`src/rtl/sample_pkg.sv`:
```
// Shared definitions for the sample-clock generator / meter pair.
package sample_pkg;

    // Phase-accumulator width, common to generator and meter.
    localparam int ACC_W = 32;

    // Measurement controller states.
    typedef enum logic [1:0] {
        IDLE = 2'd0,
        GATE = 2'd1,
        DONE = 2'd2
    } state_e;

endpackage

```
`src/rtl/sync_edge_det.sv`:
```
// Two-flop synchronizer for an asynchronous clock input followed by a delay
// flop, producing a one-cycle strobe on each synchronized rising edge.
module sync_edge_det (
    input  logic clk_in,
    input  logic RST_n,
    input  logic d_in,
    output logic rise
);

    logic s1_q, s2_q, s3_q;
    logic s1_d, s2_d, s3_d;

    // Shift the asynchronous input through the synchronizer and delay stage.
    always_comb begin
        s1_d = d_in;
        s2_d = s1_q;
        s3_d = s2_q;
    end

    // Synchronizer and delay flops; they run in every controller state.
    always_ff @(posedge clk_in or negedge RST_n) begin
        if (!RST_n) begin
            s1_q <= 1'b0;
            s2_q <= 1'b0;
            s3_q <= 1'b0;
        end else begin
            s1_q <= s1_d;
            s2_q <= s2_d;
            s3_q <= s3_d;
        end
    end

    // Rising-edge strobe from the synchronized level and its delayed copy.
    always_comb begin
        rise = s2_q & ~s3_q;
    end

endmodule

```
`src/rtl/sample_fre_meter.sv`:
```
// Sample-rate meter: counts rising edges of clk_sample_in over a gate of
// 2^GATE_LOG2 clk_in cycles and scales the count into a 32-bit
// phase-accumulator control word (edge_cnt << (32 - GATE_LOG2)).
//
// GATE_LOG2 must lie in 2..31.
//
// state | meaning
// ------+--------------------------------------------------------------
// IDLE  | waiting for start; counters hold
// GATE  | gate open: gate_cnt counts cycles, edge_cnt counts edges
// DONE  | one cycle: load result, pulse valid, re-arm if cont
module sample_fre_meter
    import sample_pkg::*;
#(
    parameter int GATE_LOG2 = 16
) (
    input  logic             clk_in,
    input  logic             RST_n,
    input  logic             start,
    input  logic             cont,
    input  logic             clk_sample_in,
    output logic [ACC_W-1:0] sample_fre,
    output logic             sample_valid,
    output logic             busy
);

    localparam int                   PAD_W     = ACC_W - GATE_LOG2;
    localparam logic [GATE_LOG2-1:0] GATE_LAST = '1;

    state_e                 state_q, state_d;
    logic [GATE_LOG2-1:0]   gate_cnt_q, gate_cnt_d;
    logic [GATE_LOG2-1:0]   edge_cnt_q, edge_cnt_d;
    logic [ACC_W-1:0]       sample_fre_q, sample_fre_d;
    logic                   sample_valid_q, sample_valid_d;
    logic                   rise;

    sync_edge_det u_sync (
        .clk_in (clk_in),
        .RST_n  (RST_n),
        .d_in   (clk_sample_in),
        .rise   (rise)
    );

    // State register and datapath flops; reset discards any result in flight.
    always_ff @(posedge clk_in or negedge RST_n) begin
        if (!RST_n) begin
            state_q        <= IDLE;
            gate_cnt_q     <= '0;
            edge_cnt_q     <= '0;
            sample_fre_q   <= '0;
            sample_valid_q <= 1'b0;
        end else begin
            state_q        <= state_d;
            gate_cnt_q     <= gate_cnt_d;
            edge_cnt_q     <= edge_cnt_d;
            sample_fre_q   <= sample_fre_d;
            sample_valid_q <= sample_valid_d;
        end
    end

    // Next-state logic; start is only honoured from IDLE, so it never queues.
    always_comb begin
        state_d = state_q;
        case (state_q)
            IDLE: if (start) state_d = GATE;
            GATE: if (gate_cnt_q == GATE_LAST) state_d = DONE;
            DONE: state_d = cont ? GATE : IDLE;
            default: state_d = IDLE;
        endcase
    end

    // Counter next values; the last gate cycle's edge lands in edge_cnt_q
    // before DONE reads it.
    always_comb begin
        gate_cnt_d = gate_cnt_q;
        edge_cnt_d = edge_cnt_q;
        case (state_q)
            IDLE: begin
                if (start) begin
                    gate_cnt_d = '0;
                    edge_cnt_d = '0;
                end
            end
            GATE: begin
                gate_cnt_d = gate_cnt_q + 1'b1;
                edge_cnt_d = edge_cnt_q + rise;
            end
            DONE: begin
                if (cont) begin
                    gate_cnt_d = '0;
                    edge_cnt_d = '0;
                end
            end
            default: begin
                gate_cnt_d = '0;
                edge_cnt_d = '0;
            end
        endcase
    end

    // Output logic: result and valid pulse are loaded during DONE.
    always_comb begin
        sample_fre_d   = sample_fre_q;
        sample_valid_d = 1'b0;
        busy           = (state_q != IDLE);
        if (state_q == DONE) begin
            sample_fre_d   = {edge_cnt_q, {PAD_W{1'b0}}};
            sample_valid_d = 1'b1;
        end
    end

    assign sample_fre   = sample_fre_q;
    assign sample_valid = sample_valid_q;

endmodule
```
`config.mk`:
```
export PLATFORM = asap7
export DESIGN_NAME = sample_fre_meter
export DESIGN_NICKNAME = d
export VERILOG_FILES = /design/src/rtl/sample_pkg.sv /design/src/rtl/sync_edge_det.sv /design/src/rtl/sample_fre_meter.sv
export SDC_FILE = /design/constraint.sdc
export NUM_CORES = 1
export LEC_CHECK = 0
export ABC_AREA = 1
export BUFFER_PORTS_ARGS = -buffer_cell BUFx2_ASAP7_75t_R
export CAP_MARGIN = 20
export CORE_ASPECT_RATIO = 1.75
export CORE_MARGIN = 1.2
export CORE_UTILIZATION = 41
export CORNER = TC
export CTS_CLUSTER_DIAMETER = 10
export DETAILED_ROUTE_END_ITERATION = 12
export SETUP_SLACK_MARGIN = 2.0
export SLEW_MARGIN = 15
export SYNTH_ARGS = -nofsm -noshare
export SYNTH_HDL_FRONTEND = slang
export SYNTH_SLANG_ARGS = --single-unit
```
`constraint.sdc`:
```
# times in ps, capacitances in fF
create_clock -name clk_in -period 240 [get_ports clk_in]
set_input_delay 36 -clock clk_in [delete_from_list [all_inputs] [get_ports clk_in]]
set_output_delay 36 -clock clk_in [all_outputs]
set_load 5 [all_outputs]
```
## After elaboration in Yosys (flattened, before gate mapping)

Cells that the tools add are included.

- Add/subtract/negate cells: 2
- Multiply operators: 0
- Div/mod/pow operators: 0
- $lt $le $gt $ge: 0
- Equal/unequal tests: 6
- Shift-type cells: 0
- Mux-type cells: 9
- Bitwise operators: 2
- Reduce and logical (&&, ||, !) cells: 4

Operator list:

| kind | count |
|---|---|
| $pmux 16 s3 | 2 |
| $mux 16 | 2 |
| $add 16x1->16 | 1 |
| $add 16x1->16 const B | 1 |
| $eq 16x16->1 const B | 1 |
| $ne 2x2->1 const B | 3 |
| $pmux 2 s3 | 1 |
| $mux 2 | 2 |
| $reduce_and 2->1 | 2 |
| $eq 2x1->1 const B | 1 |
| $eq 2x2->1 const B | 1 |
| $logic_not 2->1 | 1 |
| $mux 1 | 2 |
| $reduce_bool 2->1 | 1 |
| $and 1x1->1 | 1 |
| $not 1->1 | 1 |

- Flip-flop bits (word level): 54
- Latch bits: 0
- Bits in writable memories: 0
- Memory bits (read-only): 0
- Memories kept: 0

## Depth between registers and ports, before layout

Gate-level depths: netlist of run 1.

- Depth in word-level cells: 4
- Mapped depth: 8
- Mapped depth without buffers: 8

## Cells and area by module

A second synthesis of run 1 with hierarchy kept.

- Cell total of the unflattened synthesis: 346
- Area, all modules: 47.152 µm²

Modules (own cells, without submodules):

| module | times used | cells each | area an instance (µm²) | seq. area each (µm²) |
|---|---|---|---|---|
| sample_fre_meter | 1 | 338 | 45.665 | 19.333 |
| sync_edge_det | 1 | 8 | 1.487 | 1.137 |

## Worst setup path before layout of run 1

No wires, ideal clock.

- Kind: register to register
- From: register state_q[1]
- To: register edge_cnt_q[7]
- Library setup time: 28.0 ps
- Arrival time: 231.4 ps
- Path slack: -19.4 ps
- Stages on the path, launching flop included: 8
- Path buffers: 1
- Clock period less this slack: 259.4 ps
- Path through: DFFASRHQNx1 > INVx3 > NAND2x2 > NOR2x2 > NOR2x2 > BUFx6f > OA22x2 > AOI22x1

- Longest elaborated chain between the ends: 3

Ends and longest elaborated chain:

| item | line | RTL |
|---|---|---|
| start, declared | sample_fre_meter.sv:30 | `state_e state_q, state_d;` |
| start signal, assigned | sample_fre_meter.sv:53 | `state_q <= state_d;` |
| $eq 2x2->1 / $logic_not 2->1 (equally long branches) | sample_fre_meter.sv:77 | `case (state_q)` |
| $ne 2x2->1 (no line) | n/a |  |
| $reduce_and 2->1 (no line) | n/a |  |
| end signal, assigned | sample_fre_meter.sv:55 | `edge_cnt_q <= edge_cnt_d;` |
| end, declared | sample_fre_meter.sv:32 | `logic [GATE_LOG2-1:0] edge_cnt_q, edge_cnt_d;` |

Parallel ways exist; a longest one is shown, timed or not.
A chain may end at the register's enable or synchronous reset.

## Final worst setup path of run 1

- From: register state_q[0]
- To: output busy

- Longest elaborated chain between the ends: 1

Ends and longest elaborated chain:

| item | line | RTL |
|---|---|---|
| $reduce_bool 2->1 | sample_fre_meter.sv:105 | `busy = (state_q != IDLE);` |
| end, declared | sample_fre_meter.sv:24 | `output logic busy` |

Every way passes these cells.

==> results.md, run 1 <==
- CTS tree: built
- HP Class: in2reg
- Setup_tns: -9.66 ps
- Post-synth top cells: 54 x DFFASRHQNx1, 48 x NOR2x1, 47 x INVx1, 32 x NAND2x1, 23 x BUFx2
- Ant diodes: 0
- FF-to-FF Start: state_q[1]$_DFFE_PN0P_
- Post-DRT Antenna Nets: 0
- Final Max Slew Viols: 0
- Area leader, netlist: DFFASRHQNx1
- Total chip power: 0.575 mW
- Syn Inst Count: 338
- GRT M4 Usage: 1.27%
- Vias after detailed routing: 3088
- CP Class: reg2out
- Yosys cell types: 33
- #FFs+latches synth: 54
- Starting Density: 42.5%
- Largest fanout on the critical path: 6
- TritonRoute pass-1 iters: 3
- Ratio of cells with drive above 1 in the final layout: 30.1%
- Routed WL per cell: 1.55 um
- Area of the mapped netlist: 47.1 um2
- Vias per cell: 5.39
- Largest family of logic cells by synthesized area: simple AND/OR/NAND/NOR gates
- Final HPWL DP: 696 um
- Routed wl M3: 549 um
- # IOs: 39
- Status: finished with violations
- Gr busiest metal: M3
- Compound-cell area share of the yosys netlist: 15.0%
- R2R Path End: edge_cnt_q[9]$_DFFE_PN0P_
- Routed wire length: 889 um
- Crit path DAT: 209 ps
- GR M2 Demand/Resource: 11.0%
- DR DRC count: 0
- Crit end category: output pin
- Global-route wire length before repair: 1450 um
- Placed Cells: 544
- Most numerous cell in the Yosys netlist: DFFASRHQNx1
- Prevailing post-synth register cell: DFFASRHQNx1
- Power Dens Cells: 9550 nW/um2
- Skew final: 5.28 ps
- Post-synthesis async set-or-reset flop share: 100%
- Synth top area share: 43.5%
- Final hold vios: 0
- Achievable frequency: 4080 MHz
- Sequential area share after synthesis: 43.5%
- Number of global-route vias before repair: 3051
- Adder-cell share of the synthesized area: 0%
- Die Span X: 10.5 um
- Synth Warn #: 1
- Slew @ Worst Pin: 75.3 ps
- DR WL M4: 38 um
- CTS H-tree depth: 2
- XOR/XNOR Fraction of Synth Area: 2.38%
- IO Port Bufs: 22
- Crit path required time: 204 ps
- Clock buffer depth: 2
- CTS Buf Count: 5
- Die height: 16.6 um
- RSZ-0062 raised after global routing: yes
- Crit path launch type: flop
- Synth area leaders: DFFASRHQNx1 43%, NOR2x1 8.9%, NAND2x1 5.9%
- Setup ws final: -5.18 ps
- Period utilization: 102%
- R2R cell count: 8
- Layout net count: 475
- Core outline area: 111 um2
- Failing checks: setup timing
- Final setup violation count: 3
- Largest net degree at the start of global routing: 34
- Die ar.: 174 um2
- Worst Setup SP: state_q[0]$_DFFE_PN0P_
- Pleak: 51.7 nW
- Final min period: 245 ps
- Total gr overflow: 0
- Worst setup path endpoint: busy
- Max VDD drop: 2.69 mV
- Slew HR: 76.5%
- Simple-gate share of the synthesized area: 29.4%
- CTS Sinks: 54
- Clock Latency Late Sink: 61 ps
- Total global-route track usage: 6.50%
- R2R Setup Slk: -3 ps
- P&R area growth vs syn: 27.7%
- Global placement routability congestion: 0.569
- MaxCap Viol Count: 0
- Row count: 51
- Final instance count without filler cells: 573
- Iter 0 DRT Violations: 48
- Root cell of the clock tree: BUFx4
- Routed M2 length: 268 um
- Clock transition at path regs: 30 ps
- Grt M3 use: 16.4%
- Avg Inst Size Synth: 0.139 um2
-- state kept, by name, indices dropped and copies added, names as in the netlist --
signal	count
u_sync.s1_q	1
u_sync.s3_q	1
u_sync.s2_q	1
state_q	2
edge_cnt_q	16
sample_fre	16
sample_valid	1
gate_cnt_q	16
-- report_power, final --
group	switching [mW]	leakage [nW]	internal [mW]
clock	0.0859	0.844	0.0460
combinational	0.120	41.9	0.0858
sequential	0.0223	8.94	0.214
-- stage by stage --
stage / worst slack, ps / instance area (um2) / utilization [%] / hold WS (ps)
2_1_floorplan: -15.4 / 50.2 / - / 14.8
3_3_place_gp: -2.44 / 56.7 / 51.2 / 41.4
3_5_place_dp: -5.39 / 56.7 / 51.2 / 41.5
4_1_cts: -15.9 / 58.8 / 53.1 / 0.0926
5_1_grt: -11.9 / 60.2 / 54.3 / 1.76
6_report: -5.18 / 60.2 / 54.3 / 2.31
-- how the worst min path moves through the flow --
stage,startpoint,end,slack [ps],cells after the start
final,cont,state_q[0]$_DFFE_PN0P_,2,3
after global routing,cont,state_q[0]$_DFFE_PN0P_,2,3
after CTS,cont,state_q[0]$_DFFE_PN0P_,0.09,3
after detailed placement,clk_sample_in,u_sync.s1_q$_DFF_PN0_,41,1
after global placement,clk_sample_in,u_sync.s1_q$_DFF_PN0_,41,1
after floorplan,RST_n,edge_cnt_q[0]$_DFFE_PN0P_,15,0
-- area by class of cell --
cell class                      instances  area (um2)
Clock buffer                            6       0.583
Clock inverter                          2       0.160
Fill cell                             612        50.6
Inverter                               53        2.48
Multi-Input combinational cell        203        22.7
Sequential cell                        54        20.5
Tap cell                              102        2.97
Tie cell                               70        3.06
Timing Repair Buffer                   83        7.74
-- cells in the final DEF (no fill, tap or decap), drive strengths merged, types with 3 or more instances in the layout --
| cell type | synthesis | layout |
|---|---|---|
| BUF | 26 | 89 |
| INV | 53 | 55 |
| DFFASRHQN | 54 | 54 |
| TIEHI | 1 | 54 |
| NOR2 | 54 | 54 |
| NAND2 | 37 | 37 |
| AO21 | 21 | 21 |
| TIELO | 1 | 16 |
| OAI21 | 15 | 15 |
| AND2 | 12 | 12 |
| NAND3 | 11 | 11 |
| AOI21 | 8 | 8 |
| AND3 | 8 | 8 |
| NOR3 | 7 | 7 |
| OA21 | 5 | 5 |
| OAI22 | 5 | 5 |
| XOR2 | 5 | 5 |
| OR3 | 4 | 4 |
| AO32 | 3 | 3 |
-- cell families after synthesis --
logic type / count (synthesis)
and+or+nand+nor: 133
AOI/OAI and AO/OA: 63
DFF: 54
other: 2
buffers and inverters: 79
xor gates and xnor gates: 7
-- critical path, stage by stage, from the launching register on --
cell and delay [ps]:
DFFASRHQNx1 65, BUFx6f 27, NAND2x2 18, BUFx3 20
BUFx6f 18
-- metal layers --
layer	up-vias	share of wire, %
M7	-	0
M3	101	62
M1	1233	-
M5	0	3.6
M6	0	0
M4	33	4.3
M2	1721	30
-- what timing repair did --
action	in CTS	in global routing
pin swaps	10	15
endpoints found under the setup margin	15	29
hold buffers	4	0
endpoints found under the hold margin	17	0
resized for setup	8	5
setup buffers	7	11
No activity file was read; power rests on OpenSTA's default activity.
==> inputs of run 2 (changes only) <==
--- a/config.mk
+++ b/config.mk
@@ -6,7 +6,7 @@
 export NUM_CORES = 1
 export LEC_CHECK = 0
 export ABC_AREA = 1
-export BUFFER_PORTS_ARGS = -buffer_cell BUFx2_ASAP7_75t_R
+export BUFFER_PORTS_ARGS = -buffer_cell BUFx4_ASAP7_75t_R
 export CAP_MARGIN = 20
 export CORE_ASPECT_RATIO = 1.75
 export CORE_MARGIN = 1.2
@@ -18,4 +18,6 @@
 export SLEW_MARGIN = 15
 export SYNTH_ARGS = -nofsm -noshare
 export SYNTH_HDL_FRONTEND = slang
+export SYNTH_HIERARCHICAL = 1
+export SYNTH_MINIMUM_KEEP_SIZE = 0
 export SYNTH_SLANG_ARGS = --single-unit
==> constraint.sdc (replaced) <==
# times in ps, capacitances in fF
create_clock -name clk_in -period 260 [get_ports clk_in]
set_input_delay 39 -clock clk_in [delete_from_list [all_inputs] [get_ports clk_in]]
set_output_delay 39 -clock clk_in [all_outputs]
set_load 5 [all_outputs]
==> run 2 against run 1 <==
Net effect:
- the run now ends clean
- clock power is essentially flat
- core utilization shrank 2.4 points
- synthesized cell count grew 2.4%
- first-iteration DRC count grew 23%
- cell count shrank 3.5%
- hold slack gained 3.5 ps
- critical path type is now reg2reg
- largest power group unchanged
- count of clock-buffer cells in the layout is the same
- sequential share of layout area grew 1.6 points
- sequential power shrank 12%
- via count shrank 6.3%
- global-route usage shrank 0.51 points
- power shrank 23%
==> results.md, run 2 <==
- Status: completed
- Vias after detailed routing: 2895 (-6.3%)
- CTS tree: built
- Largest fanout on the critical path: 4 (-2)
- Most frequent cells in the layout: 54 x DFFASRHQNx1, 54 x TIEHIx1, 53 x NOR2x1, 46 x INVx1, 36 x NAND2x1
- Routed wire length: 825 um (-7.2%)
- Iter 0 DRT Violations: 59 (+23%)
- Crit end category: flop
- Cell area after layout: 57.4 um2 (-4.5%)
- RSZ-0062 raised after global routing: yes
- Period utilization: 96.7%
- CP Class: reg2reg
- Clock Latency Late Sink: 60 ps (about the same)
- MaxCap Viol Count: 0 (unchanged)
- Global-route wire length before repair: 1360 um (-6.5%)
- Worst slack at placement: 3.79 ps (+9.18 ps)
- Most numerous cell in the Yosys netlist: NOR2x1
- IO Port Bufs: 22 (unchanged)
- Vias per cell: 5.24 (-2.9%)
- Prevailing post-synth register cell: DFFASRHQNx1
- Die height: 16.6 um (about the same)
- Slew @ Worst Pin: 129 ps (+54.0 ps)
- Pleak: 48.5 nW (-6.3%)
- Largest net degree at the start of global routing: 55 (+62%)
- Placed Area: 55.6 um2 (-1.9%)
- Synth top area share: 43.4% (-0.054 points)
- DR DRC count: 0 (unchanged)
- Final HPWL DP: 634 um (-8.9%)
- Die ar.: 174 um2 (+0.10%)
- Global placement routability congestion: 0.546 (-4.1%)
- Synth Warn #: 33 (+32)
- CTS Sinks: 54 (unchanged)
- Slew HR: 59.6% (-17 points)
- Ratio of cells with drive above 1 in the final layout: 25.5% (-4.6 points)
- # IOs: 39 (unchanged)
- CTS Buf Count: 5 (unchanged)
- Number of global-route vias before repair: 2971 (-2.6%)
- Post-synthesis async set-or-reset flop share: 100% (unchanged)
- Total gr overflow: 0 (unchanged)
- Starting Density: 42.6% (+0.053 points)
- Final setup violation count: 0 (-3)
- #FFs+latches synth: 54 (unchanged)
- Root cell of the clock tree: BUFx4
- Post-DRT Antenna Nets: 0 (unchanged)
- Clock buffer depth: 2 (unchanged)
- Synth area leaders: DFFASRHQNx1 43%, NOR2x1 10%, NAND2x1 7.1%
- Area leader, netlist: DFFASRHQNx1
- Row count: 51 (unchanged)
- Final core occ: 51.8% (-2.4 points)
- Clock transition at path regs: 29 ps (about the same)
- Area of the mapped netlist: 47.2 um2 (+0.13%)
- Layout net count: 455 (-4.2%)
- Routed WL per cell: 1.49 um (-3.8%)
- TritonRoute pass-1 iters: 2 (-1)
- Total global-route track usage: 5.99% (-0.51 points)
- Achievable frequency: 3980 MHz
- Setup ws final: 8.47 ps (+13.6 ps)
- Die Span X: 10.5 um (about the same)
- Final min period: 252 ps
- Post-synth top cells: 55 x NOR2x1, 54 x DFFASRHQNx1, 47 x INVx1, 38 x NAND2x1, 28 x AO21x1
- Final Max Slew Viols: 0 (unchanged)
- Power Dens Cells: 7690 nW/um2 (-19%)
- Yosys cell types: 31 (-6.1%)
- Max VDD drop: 3.28 mV (+22%)
- HP Class: in2reg
- Sequential area share after synthesis: 43.4% (-0.054 points)
- Crit path launch type: flop
- Total chip power: 0.442 mW (-23%)
- Crit path required time: 301 ps (+97 ps)
- Avg Inst Size Synth: 0.136 um2 (-2.2%)
- Syn Inst Count: 346 (+2.4%)
- Final hold vios: 0 (unchanged)
- Setup_tns: 0 ps (+9.66 ps)
- Ant diodes: 0 (unchanged)
- P&R area growth vs syn: 21.8%
- Skew final: 4.82 ps (-0.456 ps)
- Core outline area: 111 um2 (unchanged)
- Crit path DAT: 293 ps (+83 ps)
- CTS H-tree depth: 2 (unchanged)
run 2: changes by cell type in the layout (fill, tap and decap cells not counted), sizes merged, moves of 3 or more:
| cell | before | now |
|---|---|---|
| BUF | 89 | 62 |
| NOR2 | 54 | 65 |
| AND2 | 12 | 5 |
| AO21 | 21 | 28 |
| NAND3 | 11 | 5 |
| NAND2 | 37 | 42 |
| AND3 | 8 | 12 |
| OAI21 | 15 | 19 |
| OAI22 | 5 | 1 |
| OR3 | 4 | 0 |
| XOR2 | 5 | 9 |
| AOI21 | 8 | 5 |
run 2: worst paths after layout:
path	depth (start not counted)	endpoint	startpoint	slack, ps
min in group asynchronous	2	sample_fre[29]$_DFFE_PN0P_	RST_n	14
setup reg to reg	8	edge_cnt_q[11]$_DFFE_PN0P_	u_sync/s2_q$_DFF_PN0_	8
hold / removal	3	state_q[0]$_DFFE_PN0P_	start	6
hold reg to reg	1	u_sync/s2_q$_DFF_PN0_	u_sync/s1_q$_DFF_PN0_	45
max in group asynchronous	2	gate_cnt_q[15]$_DFFE_PN0P_	RST_n	210
setup / recovery	8	edge_cnt_q[11]$_DFFE_PN0P_	u_sync/s2_q$_DFF_PN0_	8
run 2: timing repair:
item	in CTS	in global routing
setup buffers	1	4
gates resized for setup	0	5
pin swaps	1	5
setup endpoints to repair	5	8
endpoints found under the hold margin	1	2
cloned	0	1
hold buffers	2	1
run 2: through the flow:
| step | std cells | hold slack, ps |
|---|---|---|
| 2_1_floorplan | 413 | 17.8 |
| 3_3_place_gp | 536 | 47.3 |
| 3_5_place_dp | 536 | 47.1 |
| 4_1_cts | 547 | 0.851 |
| 5_1_grt | 553 | 2.08 |
| 6_report | 553 | 5.85 |
run 2: cell families (layout without fill, tap and decap cells):
| family | after synthesis | count (layout) | synth area share (%) |
|---|---|---|---|
| buffers and inverters | 79 | 117 | 9.80 |
| other | 3 | 70 | 0.278 |
| XOR/XNOR | 10 | 10 | 3.40 |
| AND/OR/NAND/NOR | 140 | 140 | 29.9 |
| AO/OA/AOI/OAI | 60 | 60 | 13.2 |
| flip-flops | 54 | 54 | 43.4 |
run 2: per-layer routing:
layer / vias to the layer above / part of all wire [%] / wire length (um) / GRT usage, %
M6: 0 / 0 / 0 / 0
M1: 1186 / - / - / -
M4: 25 / 4.4 / 36 / 1.39
M2: 1599 / 33 / 271 / 10.5
M7: - / 0 / 0 / 0
M5: 0 / 3.3 / 27 / 1.98
M3: 85 / 59 / 489 / 14.7
run 2: final cells by class:
class                   instances  area, um2
clock buffers                   6      0.685
clock inverters                 2      0.146
fillers                       625       53.3
inverters                      53       2.46
multi-input cells             210       22.3
flip-flops and latches         54       20.5
well taps                     102       2.97
tie cells                      70       3.06
repair buffers                 56       5.35
run 2: power breakdown:
group	total, mW	switching (mW)	internal, mW
Sequential	0.209	0.0178	0.191
Combinational	0.102	0.0640	0.0381
Clock	0.130	0.0792	0.0512
Total	0.442	0.161	0.281
run 2: worst max-delay path: stages, from the launching register on:
cell and delay, ps:
DFFASRHQNx1 74, NOR2x2 20, INVx2 15, NOR2x2 14
NAND2x2 20, BUFx3 29, NOR3x1 15, XOR2x2 32
OAI21x1 11
==> inputs of run 3 (changes only) <==
--- a/config.mk
+++ b/config.mk
@@ -14,6 +14,7 @@
 export CORNER = TC
 export CTS_CLUSTER_DIAMETER = 10
 export DETAILED_ROUTE_END_ITERATION = 12
+export RECOVER_POWER = 100
 export SETUP_SLACK_MARGIN = 2.0
 export SLEW_MARGIN = 15
 export SYNTH_ARGS = -nofsm -noshare
==> run 3 against run 2 <==
Net effect:
- via count hardly changed
- first-iteration DRC count is 3.4% lower
- cell area is 0.13% lower
- setup slack better by 0.058 ps
- core utilization is 0.066 points lower
- non-clock buffer count stayed put
- die area stayed put
- largest cell class unchanged
- largest power group unchanged
- highest routed layer unchanged
==> results.md, run 3 (same netlist as run 2, synthesis figures left out) <==
- Status: completed
- Critical path cell sequence: BUFx6f, INVx3, NOR2x2, NAND2x2, NAND2x2, BUFx2, BUFx3, OAI21x1, AND3x2
- Slew @ Worst Pin: 236 ps (+107 ps)
- Vias after detailed routing: 2896 (+0.035%)
- CTS Sinks: 54 (unchanged)
- Number of global-route vias before repair: 2971 (unchanged)
- Slew HR: 26.2% (-33 points)
- Final instance count without filler cells: 553 (unchanged)
- R2R Path End: edge_cnt_q[2]$_DFFE_PN0P_
- Final min period: 251 ps (-0.0579 ps)
- Crit path required time: 305 ps (+4 ps)
- Core outline area: 111 um2 (unchanged)
- Crit path launch type: flop
- Min-Delay Startpoint: start
- Total global-route track usage: 5.99% (unchanged)
- Placed Area: 55.6 um2 (unchanged)
- Global placement routability congestion: 0.546 (unchanged)
- MaxCap Viol Count: 0 (unchanged)
- Most common cell type on the critical path: NAND2x2
- IO Port Bufs: 22 (unchanged)
- Clock buffer depth: 2 (unchanged)
- Largest fanout on the critical path: 5 (+1)
- Ratio of cells with drive above 1 in the final layout: 25.5% (unchanged)
- Crit path DAT: 297 ps (+4 ps)
- Final HPWL DP: 634 um (unchanged)
- Power Dens Cells: 7700 nW/um2 (+0.11%)
- R2R Setup Slk: 9 ps (about the same)
- Worst slack at placement: 3.79 ps (unchanged)
- Total gr overflow: 0 (unchanged)
- R2R cell count: 9 (+1)
- Worst setup path endpoint: edge_cnt_q[2]$_DFFE_PN0P_
- Root cell of the clock tree: BUFx4
- # IOs: 39 (unchanged)
- Routed wire length: 825 um (unchanged)
- Die Span X: 10.5 um (unchanged)
- Worst Setup SP: state_q[0]$_DFFE_PN0P_
- Die height: 16.6 um (unchanged)
- Achievable frequency: 3980 MHz (about the same)
- Vias per cell: 5.24 (about the same)
- FF-to-FF Start: state_q[0]$_DFFE_PN0P_
- Crit end category: flop
- Slowest cell on crit path: DFFASRHQNx1
- CTS H-tree depth: 2 (unchanged)
- Multi-input logic area: 22.3 um2 (unchanged)
- Pleak: 48.2 nW (-0.50%)
- Max VDD drop: 3.28 mV (about the same)
- Iter 0 DRT Violations: 57 (-3.4%)
- Ant diodes: 0 (unchanged)
- Row count: 51 (unchanged)
- Final hold vios: 0 (unchanged)
- RSZ-0062 raised after global routing: yes
- P&R area growth vs syn: 21.7%
- # fillers: 627 (+0.32%)
- Global-route wire length before repair: 1360 um (unchanged)
- Setup ws final: 8.53 ps (+0.0579 ps)
- Period utilization: 96.7% (about the same)
- Most frequent cells in the layout: 54 x DFFASRHQNx1, 54 x TIEHIx1, 53 x NOR2x1, 46 x INVx1, 36 x NAND2x1
- Max stage delay on crit path: 64 ps (-10 ps)
- Starting Density: 42.6% (unchanged)
- CP Class: reg2reg
- DR DRC count: 0 (unchanged)
- Post-DRT Antenna Nets: 0 (unchanged)
- CTS tree: built
- Routed WL per cell: 1.49 um (unchanged)
- Clock transition at path regs: 29 ps (about the same)
- TritonRoute pass-1 iters: 2 (unchanged)
- Cell area after layout: 57.4 um2 (-0.13%)
- Die ar.: 174 um2 (unchanged)
- Placed Cells: 536 (unchanged)
- CTS Buf Count: 5 (unchanged)
- Storage element area: 20.5 um2 (unchanged)
- Clock Latency Late Sink: 60 ps (about the same)
- Layout net count: 455 (unchanged)
- Largest net degree at the start of global routing: 55 (unchanged)
- HP Class: in2reg
- Final Max Slew Viols: 0 (unchanged)
- Skew final: 4.82 ps (+0.0000700 ps)
- Final setup violation count: 0 (unchanged)
## run 3: per-stage QoR
| stage | power, mW | utilization (%) | TNS, ps | hold WS, ps |
|---|---|---|---|---|
| detailed placement | 0.317 | 50.2 | 0 | 47.1 |
| finish | 0.442 | 51.8 | 0 | 5.89 |
| floorplan | 0.297 | - | -120 | 17.8 |
| global placement | 0.316 | 50.2 | 0 | 47.3 |
| global route | 0.460 | 51.8 | 0 | 2.08 |
| CTS | 0.446 | 51.2 | 0 | 0.851 |
## run 3: how the worst min path moves through the flow
| stage | slack [ps] | endpoint | depth (start not counted) |
|---|---|---|---|
| after floorplan | 18 | edge_cnt_q[0]$_DFFE_PN0P_ | 0 |
| after global placement | 47 | u_sync/s2_q$_DFF_PN0_ | 1 |
| after detailed placement | 47 | u_sync/s2_q$_DFF_PN0_ | 1 |
| after CTS | 0.9 | sample_fre[23]$_DFFE_PN0P_ | 1 |
| after global routing | 2 | state_q[0]$_DFFE_PN0P_ | 3 |
| final | 6 | state_q[0]$_DFFE_PN0P_ | 3 |
## run 3: cell type report
| class | count | area share, % |
|---|---|---|
| sequential | 54 | 35.7 |
| multi-input combinational | 210 | 38.9 |
| tie | 70 | 5.34 |
| timing repair buffer | 56 | 9.22 |
| clock inverter | 2 | 0.254 |
| inverter | 53 | 4.27 |
| clock buffer | 6 | 1.19 |
| tap | 102 | 5.18 |
## run 3: metal layers
layer,share of wire (%),wire [um],global-route usage [%]
M2,33,270,10.5
M3,59,490,14.7
M4,4.5,37,1.39
M5,3.3,27,1.98
M6,0,0,0
M7,0,0,0
## run 3: power by group
group | internal [mW] | total (mW) | switching, mW
clock network | 0.0512 | 0.130 | 0.0792
logic | 0.0379 | 0.102 | 0.0641
registers | 0.191 | 0.209 | 0.0178
## run 3: repair_timing
item / in CTS / in global routing
gates cloned: 0 / 1
setup buffers: 1 / 4
setup endpoints to repair: 5 / 8
pin swaps: 1 / 5
hold endpoints to repair: 1 / 2
hold buffers: 2 / 1
gates resized for setup: 0 / 5
## run 3: critical path: cells and delay by family, from the launching register on
family / cells / cell delay [ps]
compound gates: 1 / 14
flops: 1 / 64
simple gates: 4 / 73
buf+inv: 4 / 84
